<file path="src/rtl/axi_read_stream.sv">
// axi_read_stream: AXI4 read master that serialises returned words into an AXI-Stream, LSB lane first.
module axi_read_stream #(
  parameter int DATA_WIDTH   = 32,
  parameter int ADDR_WIDTH   = 16,
  parameter int ID_WIDTH     = 8,
  parameter int STREAM_WIDTH = 8,
  parameter int MAX_BURST    = 16,
  parameter int LEN_WIDTH    = 16
) (
  input  logic                    clk,
  input  logic                    rst,
  input  logic                    start,
  input  logic [ADDR_WIDTH-1:0]   base_addr,
  input  logic [LEN_WIDTH-1:0]    num_beats,
  output logic                    busy,
  output logic                    done,
  output logic                    error,
  output logic [ID_WIDTH-1:0]     m_axi_arid,
  output logic [ADDR_WIDTH-1:0]   m_axi_araddr,
  output logic [7:0]              m_axi_arlen,
  output logic [2:0]              m_axi_arsize,
  output logic [1:0]              m_axi_arburst,
  output logic                    m_axi_arlock,
  output logic [3:0]              m_axi_arcache,
  output logic [2:0]              m_axi_arprot,
  output logic                    m_axi_arvalid,
  input  logic                    m_axi_arready,
  input  logic [ID_WIDTH-1:0]     m_axi_rid,
  input  logic [DATA_WIDTH-1:0]   m_axi_rdata,
  input  logic [1:0]              m_axi_rresp,
  input  logic                    m_axi_rlast,
  input  logic                    m_axi_rvalid,
  output logic                    m_axi_rready,
  output logic [STREAM_WIDTH-1:0] m_axis_tdata,
  output logic                    m_axis_tlast,
  output logic                    m_axis_tvalid,
  input  logic                    m_axis_tready
);
  localparam int BYTES = DATA_WIDTH / 8;
  localparam int N = DATA_WIDTH / STREAM_WIDTH;
  localparam int LW = N > 1 ? $clog2(N) : 1;
  typedef enum logic [1:0] {IDLE, ADDR, DATA, DONE} state_t;
  state_t state, next;
  logic [ADDR_WIDTH-1:0] cur_addr;
  logic [LEN_WIDTH-1:0] remaining;
  logic [DATA_WIDTH-1:0] word;
  logic [LW-1:0] lane;
  logic full, final_word, last_lane, ar_hs, r_hs, t_hs;
  logic [31:0] rem32, bnd, blen_a, blen;
  logic unused;
  assign unused = ^m_axi_rid;
  assign m_axi_arid = '0;
  assign m_axi_arsize = 3'($clog2(BYTES));
  assign m_axi_arburst = 2'b01;
  assign m_axi_arlock = 1'b0;
  assign m_axi_arcache = '0;
  assign m_axi_arprot = '0;
  // Burst length: limited by words left, MAX_BURST and the distance to the next 4 KB page
  assign rem32 = 32'(remaining);
  assign bnd = (32'd4096 - 32'(cur_addr[11:0])) / 32'(BYTES);
  assign blen_a = rem32 < 32'(MAX_BURST) ? rem32 : 32'(MAX_BURST);
  assign blen = blen_a < bnd ? blen_a : bnd;
  assign last_lane = lane == LW'(N - 1);
  assign m_axis_tvalid = full;
  assign m_axis_tdata = word[lane*STREAM_WIDTH +: STREAM_WIDTH];
  assign m_axis_tlast = full && last_lane && final_word;
  assign t_hs = m_axis_tvalid && m_axis_tready;
  // A new word may land in the same cycle the last lane of the old one drains
  assign m_axi_rready = state == DATA && (!full || (t_hs && last_lane));
  assign r_hs = m_axi_rvalid && m_axi_rready;
  assign ar_hs = m_axi_arvalid && m_axi_arready;
  always_ff @(posedge clk)
    if (rst) state <= IDLE;
    else state <= next;
  always_comb begin
    next = state;
    case (state)
      IDLE: if (start) next = num_beats == '0 ? DONE : ADDR;
      ADDR: if (ar_hs) next = DATA;
      DATA:
        if (r_hs && m_axi_rlast && remaining != '0) next = ADDR;
        else if (m_axis_tlast && m_axis_tready) next = DONE;
      default: next = IDLE;
    endcase
  end
  always_comb begin
    busy = state == ADDR || state == DATA;
    done = state == DONE;
    m_axi_arvalid = state == ADDR;
    m_axi_araddr = m_axi_arvalid ? cur_addr : '0;
    m_axi_arlen = m_axi_arvalid ? 8'(blen - 32'd1) : '0;
  end
  always_ff @(posedge clk) begin
    if (rst) begin
      cur_addr <= '0;
      remaining <= '0;
      error <= 1'b0;
      word <= '0;
      lane <= '0;
      full <= 1'b0;
      final_word <= 1'b0;
    end else begin
      if (state == IDLE && start) begin
        cur_addr <= base_addr;
        remaining <= num_beats;
        error <= 1'b0;
      end
      if (ar_hs) begin
        cur_addr <= cur_addr + ADDR_WIDTH'(blen * 32'(BYTES));
        remaining <= remaining - LEN_WIDTH'(blen);
      end
      if (r_hs && m_axi_rresp != 2'b00) error <= 1'b1;
      if (r_hs) begin
        word <= m_axi_rdata;
        full <= 1'b1;
        lane <= '0;
        final_word <= m_axi_rlast && remaining == '0;
      end else if (t_hs) begin
        full <= !last_lane;
        lane <= last_lane ? '0 : lane + LW'(1);
      end
    end
  end
endmodule

</file>
<file path="config.mk">
export PLATFORM = ihp-sg13g2
export DESIGN_NAME = axi_read_stream
export DESIGN_NICKNAME = d
export VERILOG_FILES = /design/src/rtl/axi_read_stream.sv
export SDC_FILE = /design/constraint.sdc
export NUM_CORES = 1
export LEC_CHECK = 0
export BUFFER_PORTS_ARGS = -buffer_cell sg13g2_buf_2
export CAP_MARGIN = 0
export CORE_MARGIN = 20
export CORE_UTILIZATION = 35
export DETAILED_ROUTE_END_ITERATION = 6
export PLACE_DENSITY = 0.56
export SYNTH_ARGS = -nofsm -noshare
export SYNTH_HDL_FRONTEND = slang
export SYNTH_SLANG_ARGS = --single-unit
</file>
<file path="constraint.sdc">
create_clock -name clk -period 2.4 [get_ports clk]
set_clock_uncertainty 0.15 [all_clocks]
set_input_delay 0.24 -clock clk [delete_from_list [all_inputs] [get_ports clk]]
set_output_delay 0.24 -clock clk [all_outputs]
set_load 0.05 [all_outputs]
</file>
==> out/results.txt, run 1 <==
Worst R2R Setup Slack -> -0.13 ns
Required @ worst endpoint -> 2.01 ns
Iteration-0 DRC Markers -> 230
Overall Global Routing Usage -> 0.0781
Pins Over Slew Limit -> 0
synth unique cells -> 41
root buffer selected by CTS -> buf_8
Period Utilization, post-route -> 1.09
P_int -> 3.14 mW
final routed DRC violation total -> 0
power density over cell area -> 329 mW/mm^2
die area -> 0.0397 mm^2
Critical Path End Type -> output pin
final core area utilization -> 0.510
Synth area leaders -> dfrbpq_1 (39%), nand2_1 (9.1%), a21oi_1 (8.5%), buf_1 (4.7%), nor2_1 (3.9%)
most frequent CP cell -> nor2_2
Worst-Skew Late Latency -> 0.30 ns
Final Wtd Congestion -> 0.529
synthesized area -> 0.00888 mm^2
largest net degree at the start of global routing -> 17
setup slack after layout -> -0.206 ns
max-fanout violation count -> 1
most frequent cells after synthesis -> nand2_1 (111), a21oi_1 (83), dfrbpq_1 (71), buf_1 (58), nor2_1 (48)
total net switching power -> 1.00 mW
vias -> 5206
core area -> 0.0246 mm^2
worst r2r src -> remaining[8]$_SDFFE_PP0P_
clock network fraction of design power -> 0.354
Arrival @ worst endpoint -> 2.22 ns
Worst Path Max Fanout -> 4
TNS Setup -> -2.34 ns
Clock Path Buffers -> 2
drt wl/cell -> 24.2 um
Worst Reg-to-Reg Cells -> 15
Diodes inserted -> 0
CTS clock-pin slew for the worst setup and hold paths -> 0.03 ns
most used flip-flop cell after synthesis -> dfrbpq_1
grt total ovfl -> 0
Startpoint Class -> register
Post-Syn Area per Cell -> 14.3 um^2
Cell Chain, Critical Path -> or4_1 > or4_1 > nor2_2 > nor2_2 > a221oi_1 > buf_1 > a21oi_1 > nor2_2 > buf_1 > and4_2 > buf_8
max-cap violations -> 0
Gate Count Post-Synth -> 623
DRT Wirelength -> 23.0 mm
CTS Sinks -> 71
number of global-route vias before repair -> 5453
DRT Pass-1 Iters -> 4
DP HPWL -> 18.4 mm
final setup vio count -> 22
Placement Rows -> 41
hold_sp -> num_beats[15]
path type of the worst min-delay path -> in -> reg
violated checks -> max-fanout violations, negative setup slack
final worst path period need -> 2.61 ns
max incr delay on CP -> 0.28 ns
overall power -> 4.14 mW
top-level port count -> 141
sequential area share after synthesis -> 0.392
most frequent cell after synthesis -> nand2_1
Reg power frac -> 0.424
chip height -> 199 um
final hold violation count -> 0
Least-Margin Pin Slew -> 0.434 ns
Initial Util -> 0.361
hold depth -> 3
die width -> 199 um
# Taps -> 0
pre-CTS setup slack -> -0.0109 ns
Layout area overhead -> 41.4%
CTS tree -> built
fmax -> 0.384 GHz
DP Area -> 0.0106 mm^2
Pleak -> 831 nW
Max rail drop VDD -> 13.1 mV
final instance area -> 0.0126 mm^2
status -> complete, but fails checks
initial antenna violation count -> 0
Final ANT Viol Nets -> 0
share of post-route cells with drive strength above 1 -> 0.201
combinational power share -> 0.222
vias per cell -> 5.48
FF-to-FF End -> remaining[10]$_SDFFE_PP0P_
Worst Hold Path EP -> remaining[15]$_SDFFE_PP0P_
share of the synthesized area in the top cell type -> 0.392
flops & latches, synth -> 71
RSZ-0062 raised after global routing -> yes
PortBufs -> 111
CTS Buf Count -> 17
global-route wire length before repair -> 35.8 mm
critical path class -> reg -> out
H-tree Lvls -> 4
Nets -> 1018
Sw Ratio -> 0.242
Fillers -> 1458
leading area contributor after synthesis -> dfrbpq_1
warnings from Yosys -> 1
relative slew slack -> 0.827
Worst path slowest cell -> and4_2
## metrics by stage
step / hold WS [ns] / std cells
2_1_floorplan: 0.122 / 713
3_5_place_dp: 0.140 / 856
3_3_place_gp: 0.136 / 856
5_1_grt: 0.00458 / 950
4_1_cts: 0.00238 / 940
6_report: 0.0101 / 950
## state kept, by name, summed over array words and instances, names as in the netlist
name / flops
cur_addr: 16
lane: 2
state: 2
final_word: 1
word: 32
m_axis_tvalid: 1
remaining: 16
error: 1
## power groups by stage
stage	Sequential, mW	Combinational [mW]	Clock (mW)
3_5_place_dp	1.76	0.792	0
3_3_place_gp	1.76	0.780	0
6_report	1.75	0.920	1.46
4_1_cts	1.75	0.892	1.49
5_1_grt	1.76	1.00	1.55
2_1_floorplan	1.75	0.579	0
## placed cells by master (no fill, tap or decap), types with 15 or more instances in the layout
cell type and instances:
buf_1 117, buf_2 115, nand2_1 109, a21oi_1 78, tiehi 73, dfrbpq_1 67, nor2_1 43, dlygate4sd3_1 40
o21ai_1 32, and2_1 31, inv_1 26, tielo 19, a221oi_1 16, buf_16 16, a22oi_1 15
## cells by family after synthesis
kind of cell	count (synthesis)	synth area share
muxes	17	0.0533
and+or+nand+nor	278	0.272
other	2	0.00164
DFF	71	0.392
buffers and inverters	91	0.0903
AOI/OAI and AO/OA	156	0.177
xor gates and xnor gates	8	0.0131
## final cells by class
class	count	area (um^2)	share of cell area
clock buffer	23	793	0.0632
multi-input combinational	459	4670	0.372
tie	92	668	0.0532
sequential	71	3490	0.278
timing repair buffer	279	2800	0.223
clock inverter	9	49.0	0.00390
inverter	17	92.5	0.00737
## worst max-delay path, delay by kind of cell (launching register included)
kind	cells	cell delay, ns
buf+inv	3	0.41
simple gates	6	1.02
compound gates	2	0.33
flops	1	0.17
## timing repair
| item | 4_1_cts | 5_1_grt |
|---|---|---|
| hold buffers | 38 | 2 |
| setup endpoints to repair | 14 | 32 |
| resized for setup | 26 | 21 |
| hold endpoints to repair | 37 | 2 |
| setup buffers | 15 | 8 |
| pin swaps | 21 | 18 |
## metal layers
layer	share of wire	wire (um)	global-route usage	vias up
Metal5	0	0	0	-
Metal2	0.53	12100	0.193	2326
Metal1	-	-	-	2757
Metal3	0.45	10300	0.126	123
Metal4	0.027	627	0	0
## how the worst max path moves through the flow
stage / startpoint / endpoint / depth (start not counted)
2_1_floorplan: cur_addr[0]$_SDFFE_PP0P_ / m_axi_arlen[5] / 14
3_3_place_gp: remaining[5]$_SDFFE_PP0P_ / cur_addr[14]$_SDFFE_PP0P_ / 14
3_5_place_dp: remaining[5]$_SDFFE_PP0P_ / cur_addr[14]$_SDFFE_PP0P_ / 14
4_1_cts: remaining[8]$_SDFFE_PP0P_ / m_axi_arlen[6] / 12
5_1_grt: remaining[8]$_SDFFE_PP0P_ / m_axi_arlen[6] / 13
6_report: remaining[8]$_SDFFE_PP0P_ / m_axi_arlen[6] / 11
No activity file was read; power rests on OpenSTA's default activity.
==> inputs of run 2 (changes only) <==
- CORE_MARGIN: 20 -> 24
==> run 2 against run 1 <==
Final cell count down 0.21%. Routed wire length grew 2.8%. Non-clock buffer count is 2 lower. Sequential power is essentially flat. The run still ends with max-fanout violations, negative setup slack unresolved. Die area rose by 8.2%. Largest cell class unchanged. Critical endpoint is now m_axi_arlen[4].
==> out/results.txt, run 2 (synthesized netlist as in run 1, its figures left out) <==
status -> complete, but fails checks
violated checks -> max-fanout violations, negative setup slack
Reg power frac -> 0.422 (-0.002)
FF-to-FF End -> remaining[10]$_SDFFE_PP0P_
Overall Global Routing Usage -> 0.0737 (-0.00442)
top-level port count -> 141 (unchanged)
H-tree Lvls -> 4 (unchanged)
CTS Sinks -> 71 (unchanged)
DP HPWL -> 18.7 mm (+1.9%)
max-fanout violation count -> 1 (unchanged)
CTS Buf Count -> 17 (unchanged)
global-route wire length before repair -> 36.1 mm (+0.87%)
die width -> 207 um (+4.0%)
initial antenna violation count -> 0 (unchanged)
hold_sp -> base_addr[2]
critical path class -> reg -> out
largest net degree at the start of global routing -> 17 (unchanged)
Iteration-0 DRC Markers -> 212 (-7.8%)
commonest non-fill, non-tap cell in the layout -> buf_2
Pleak -> 825 nW (-0.69%)
Period Utilization, post-route -> 1.09 (+0.00498)
worst r2r src -> cur_addr[0]$_SDFFE_PP0P_
fmax -> 0.382 GHz (-0.46%)
DR WL Metal4 -> 320 um (-49%)
CTS tree -> built
Sw Ratio -> 0.242 (about the same)
CTS clock-pin slew for the worst setup and hold paths -> 0.03 ns (about the same)
Placement Rows -> 41 (unchanged)
RSZ-0062 raised after global routing -> yes
largest reg by FF count -> word
WL Metal2 -> 13.2 mm (+8.8%)
hold depth -> 3 (unchanged)
Worst R2R Setup Slack -> -0.15 ns (-0.02 ns)
drt wl/cell -> 25.0 um (+3.0%)
P_int -> 3.15 mW (+0.55%)
relative slew slack -> 0.841 (+0.0145)
grt total ovfl -> 0 (unchanged)
Required @ worst endpoint -> 2.01 ns (about the same)
# Taps -> 0 (unchanged)
top flop regs -> word (32), cur_addr (16), remaining (16)
Nets -> 1016 (-0.20%)
final hold violation count -> 0 (unchanged)
total net switching power -> 1.01 mW (+0.50%)
final worst path period need -> 2.62 ns (+0.0120 ns)
power density over cell area -> 331 mW/mm^2 (+0.37%)
die area -> 0.0430 mm^2 (+8.2%)
Worst-Skew Late Latency -> 0.30 ns (about the same)
Arrival @ worst endpoint -> 2.23 ns (about the same)
Initial Util -> 0.361 (unchanged)
chip height -> 207 um (+4.0%)
DRT Pass-1 Iters -> 4 (unchanged)
Worst Reg-to-Reg Cells -> 16 (+1)
Final ANT Viol Nets -> 0 (unchanged)
Worst Hold Path EP -> cur_addr[2]$_SDFFE_PP0P_
commonest non-fill, non-tap cells in the layout -> buf_2 (121), nand2_1 (110), buf_1 (107), a21oi_1 (81), tiehi (73)
Clock Path Buffers -> 2 (unchanged)
Least-Margin Pin Slew -> 0.398 ns (-0.0364 ns)
Critical Path End Type -> output pin
Final Wtd Congestion -> 0.531 (+0.40%)
Metal3 WL post-DR -> 10.2 mm (-1.2%)
final hold slack -> 0.0212 ns (+0.0111 ns)
PortBufs -> 111 (unchanged)
vias per cell -> 5.39 (-1.6%)
Worst Path Max Fanout -> 7 (+3)
core area -> 0.0246 mm^2 (unchanged)
final setup vio count -> 30 (+36%)
setup slack after layout -> -0.218 ns (-0.0120 ns)
root buffer selected by CTS -> buf_8
number of global-route vias before repair -> 5414 (-0.72%)
max-cap violations -> 0 (unchanged)
Max rail drop VDD -> 11.2 mV (-14%)
vias -> 5111 (-1.8%)
Diodes inserted -> 0 (unchanged)
final routed DRC violation total -> 0 (unchanged)
overall power -> 4.16 mW (+0.54%)
Pins Over Slew Limit -> 0 (unchanged)
number of flip-flops in the largest register -> 32 (unchanged)
pre-CTS setup slack -> -0.0296 ns (-0.0187 ns)
share of post-route cells with drive strength above 1 -> 0.203 (+0.00148)
top sig layer -> Metal4
combinational power share -> 0.225 (+0.003)
Layout area overhead -> 41.7%
clock network fraction of design power -> 0.353 (about the same)
DRT Wirelength -> 23.7 mm (+2.8%)
path type of the worst min-delay path -> in -> reg
Startpoint Class -> register
final core area utilization -> 0.511 (+0.000884)
[run 2: what timing repair did]
| action | in CTS | in global routing |
|---|---|---|
| setup buffers | 17 | 10 |
| gates resized for setup | 27 | 16 |
| pin swaps | 17 | 22 |
| setup endpoints to repair | 18 | 34 |
| hold buffers | 41 | 0 |
| endpoints found under the hold margin | 40 | 0 |
[run 2: worst max-delay path by stage]
stage / start / end / slack (ns) / cells after the start
global route: remaining[5]$_SDFFE_PP0P_ / m_axi_arlen[4] / -0.36 / 13
CTS: remaining[5]$_SDFFE_PP0P_ / m_axi_arlen[5] / -0.26 / 13
finish: remaining[5]$_SDFFE_PP0P_ / m_axi_arlen[4] / -0.22 / 13
floorplan: cur_addr[0]$_SDFFE_PP0P_ / m_axi_arlen[5] / -0.06 / 14
global placement: remaining[5]$_SDFFE_PP0P_ / cur_addr[9]$_SDFFE_PP0P_ / 0.02 / 15
detailed placement: remaining[5]$_SDFFE_PP0P_ / cur_addr[9]$_SDFFE_PP0P_ / -0.03 / 15
[run 2: area by class of cell]
class                      count  area (um^2)
clock buffer                  23          793
timing repair buffer         277         2840
fill                        1470        12000
sequential                    71         3480
inverter                      17         92.5
tie                           92          668
clock inverter                 9         49.0
multi-input combinational    459         4650
[run 2: through the flow]
step,instance area (um^2),setup TNS (ns),instances
2_1_floorplan,9600,-0.179,713
3_3_place_gp,10600,0,848
3_5_place_dp,10600,-0.123,848
4_1_cts,12400,-2.84,938
5_1_grt,12600,-8.21,948
6_report,12600,-3.14,948
[run 2: worst max-delay path, cell delays in order, from the launching register on]
cell and delay [ns]:
dfrbpq_1 0.18, or4_1 0.21, or4_1 0.18, buf_8 0.09
o21ai_1 0.13, nand4_1 0.14, o21ai_1 0.16, buf_8 0.12
buf_2 0.12, nor2_2 0.06, nor2_2 0.06, buf_1 0.12
and4_2 0.25, buf_8 0.12
[run 2: layer usage]
layer   vias to the layer above  track usage
Metal2                     2278        0.187
Metal1                     2745            -
Metal3                       88        0.116
Metal5                        -            0
Metal4                        0     0.000207
[run 2: power by group through the flow]
stage / clock (mW) / combinational (mW) / sequential, mW
3_5_place_dp: 0 / 0.791 / 1.77
3_3_place_gp: 0 / 0.781 / 1.76
6_report: 1.47 / 0.938 / 1.75
4_1_cts: 1.49 / 0.886 / 1.75
5_1_grt: 1.55 / 1.02 / 1.76
2_1_floorplan: 0 / 0.579 / 1.75
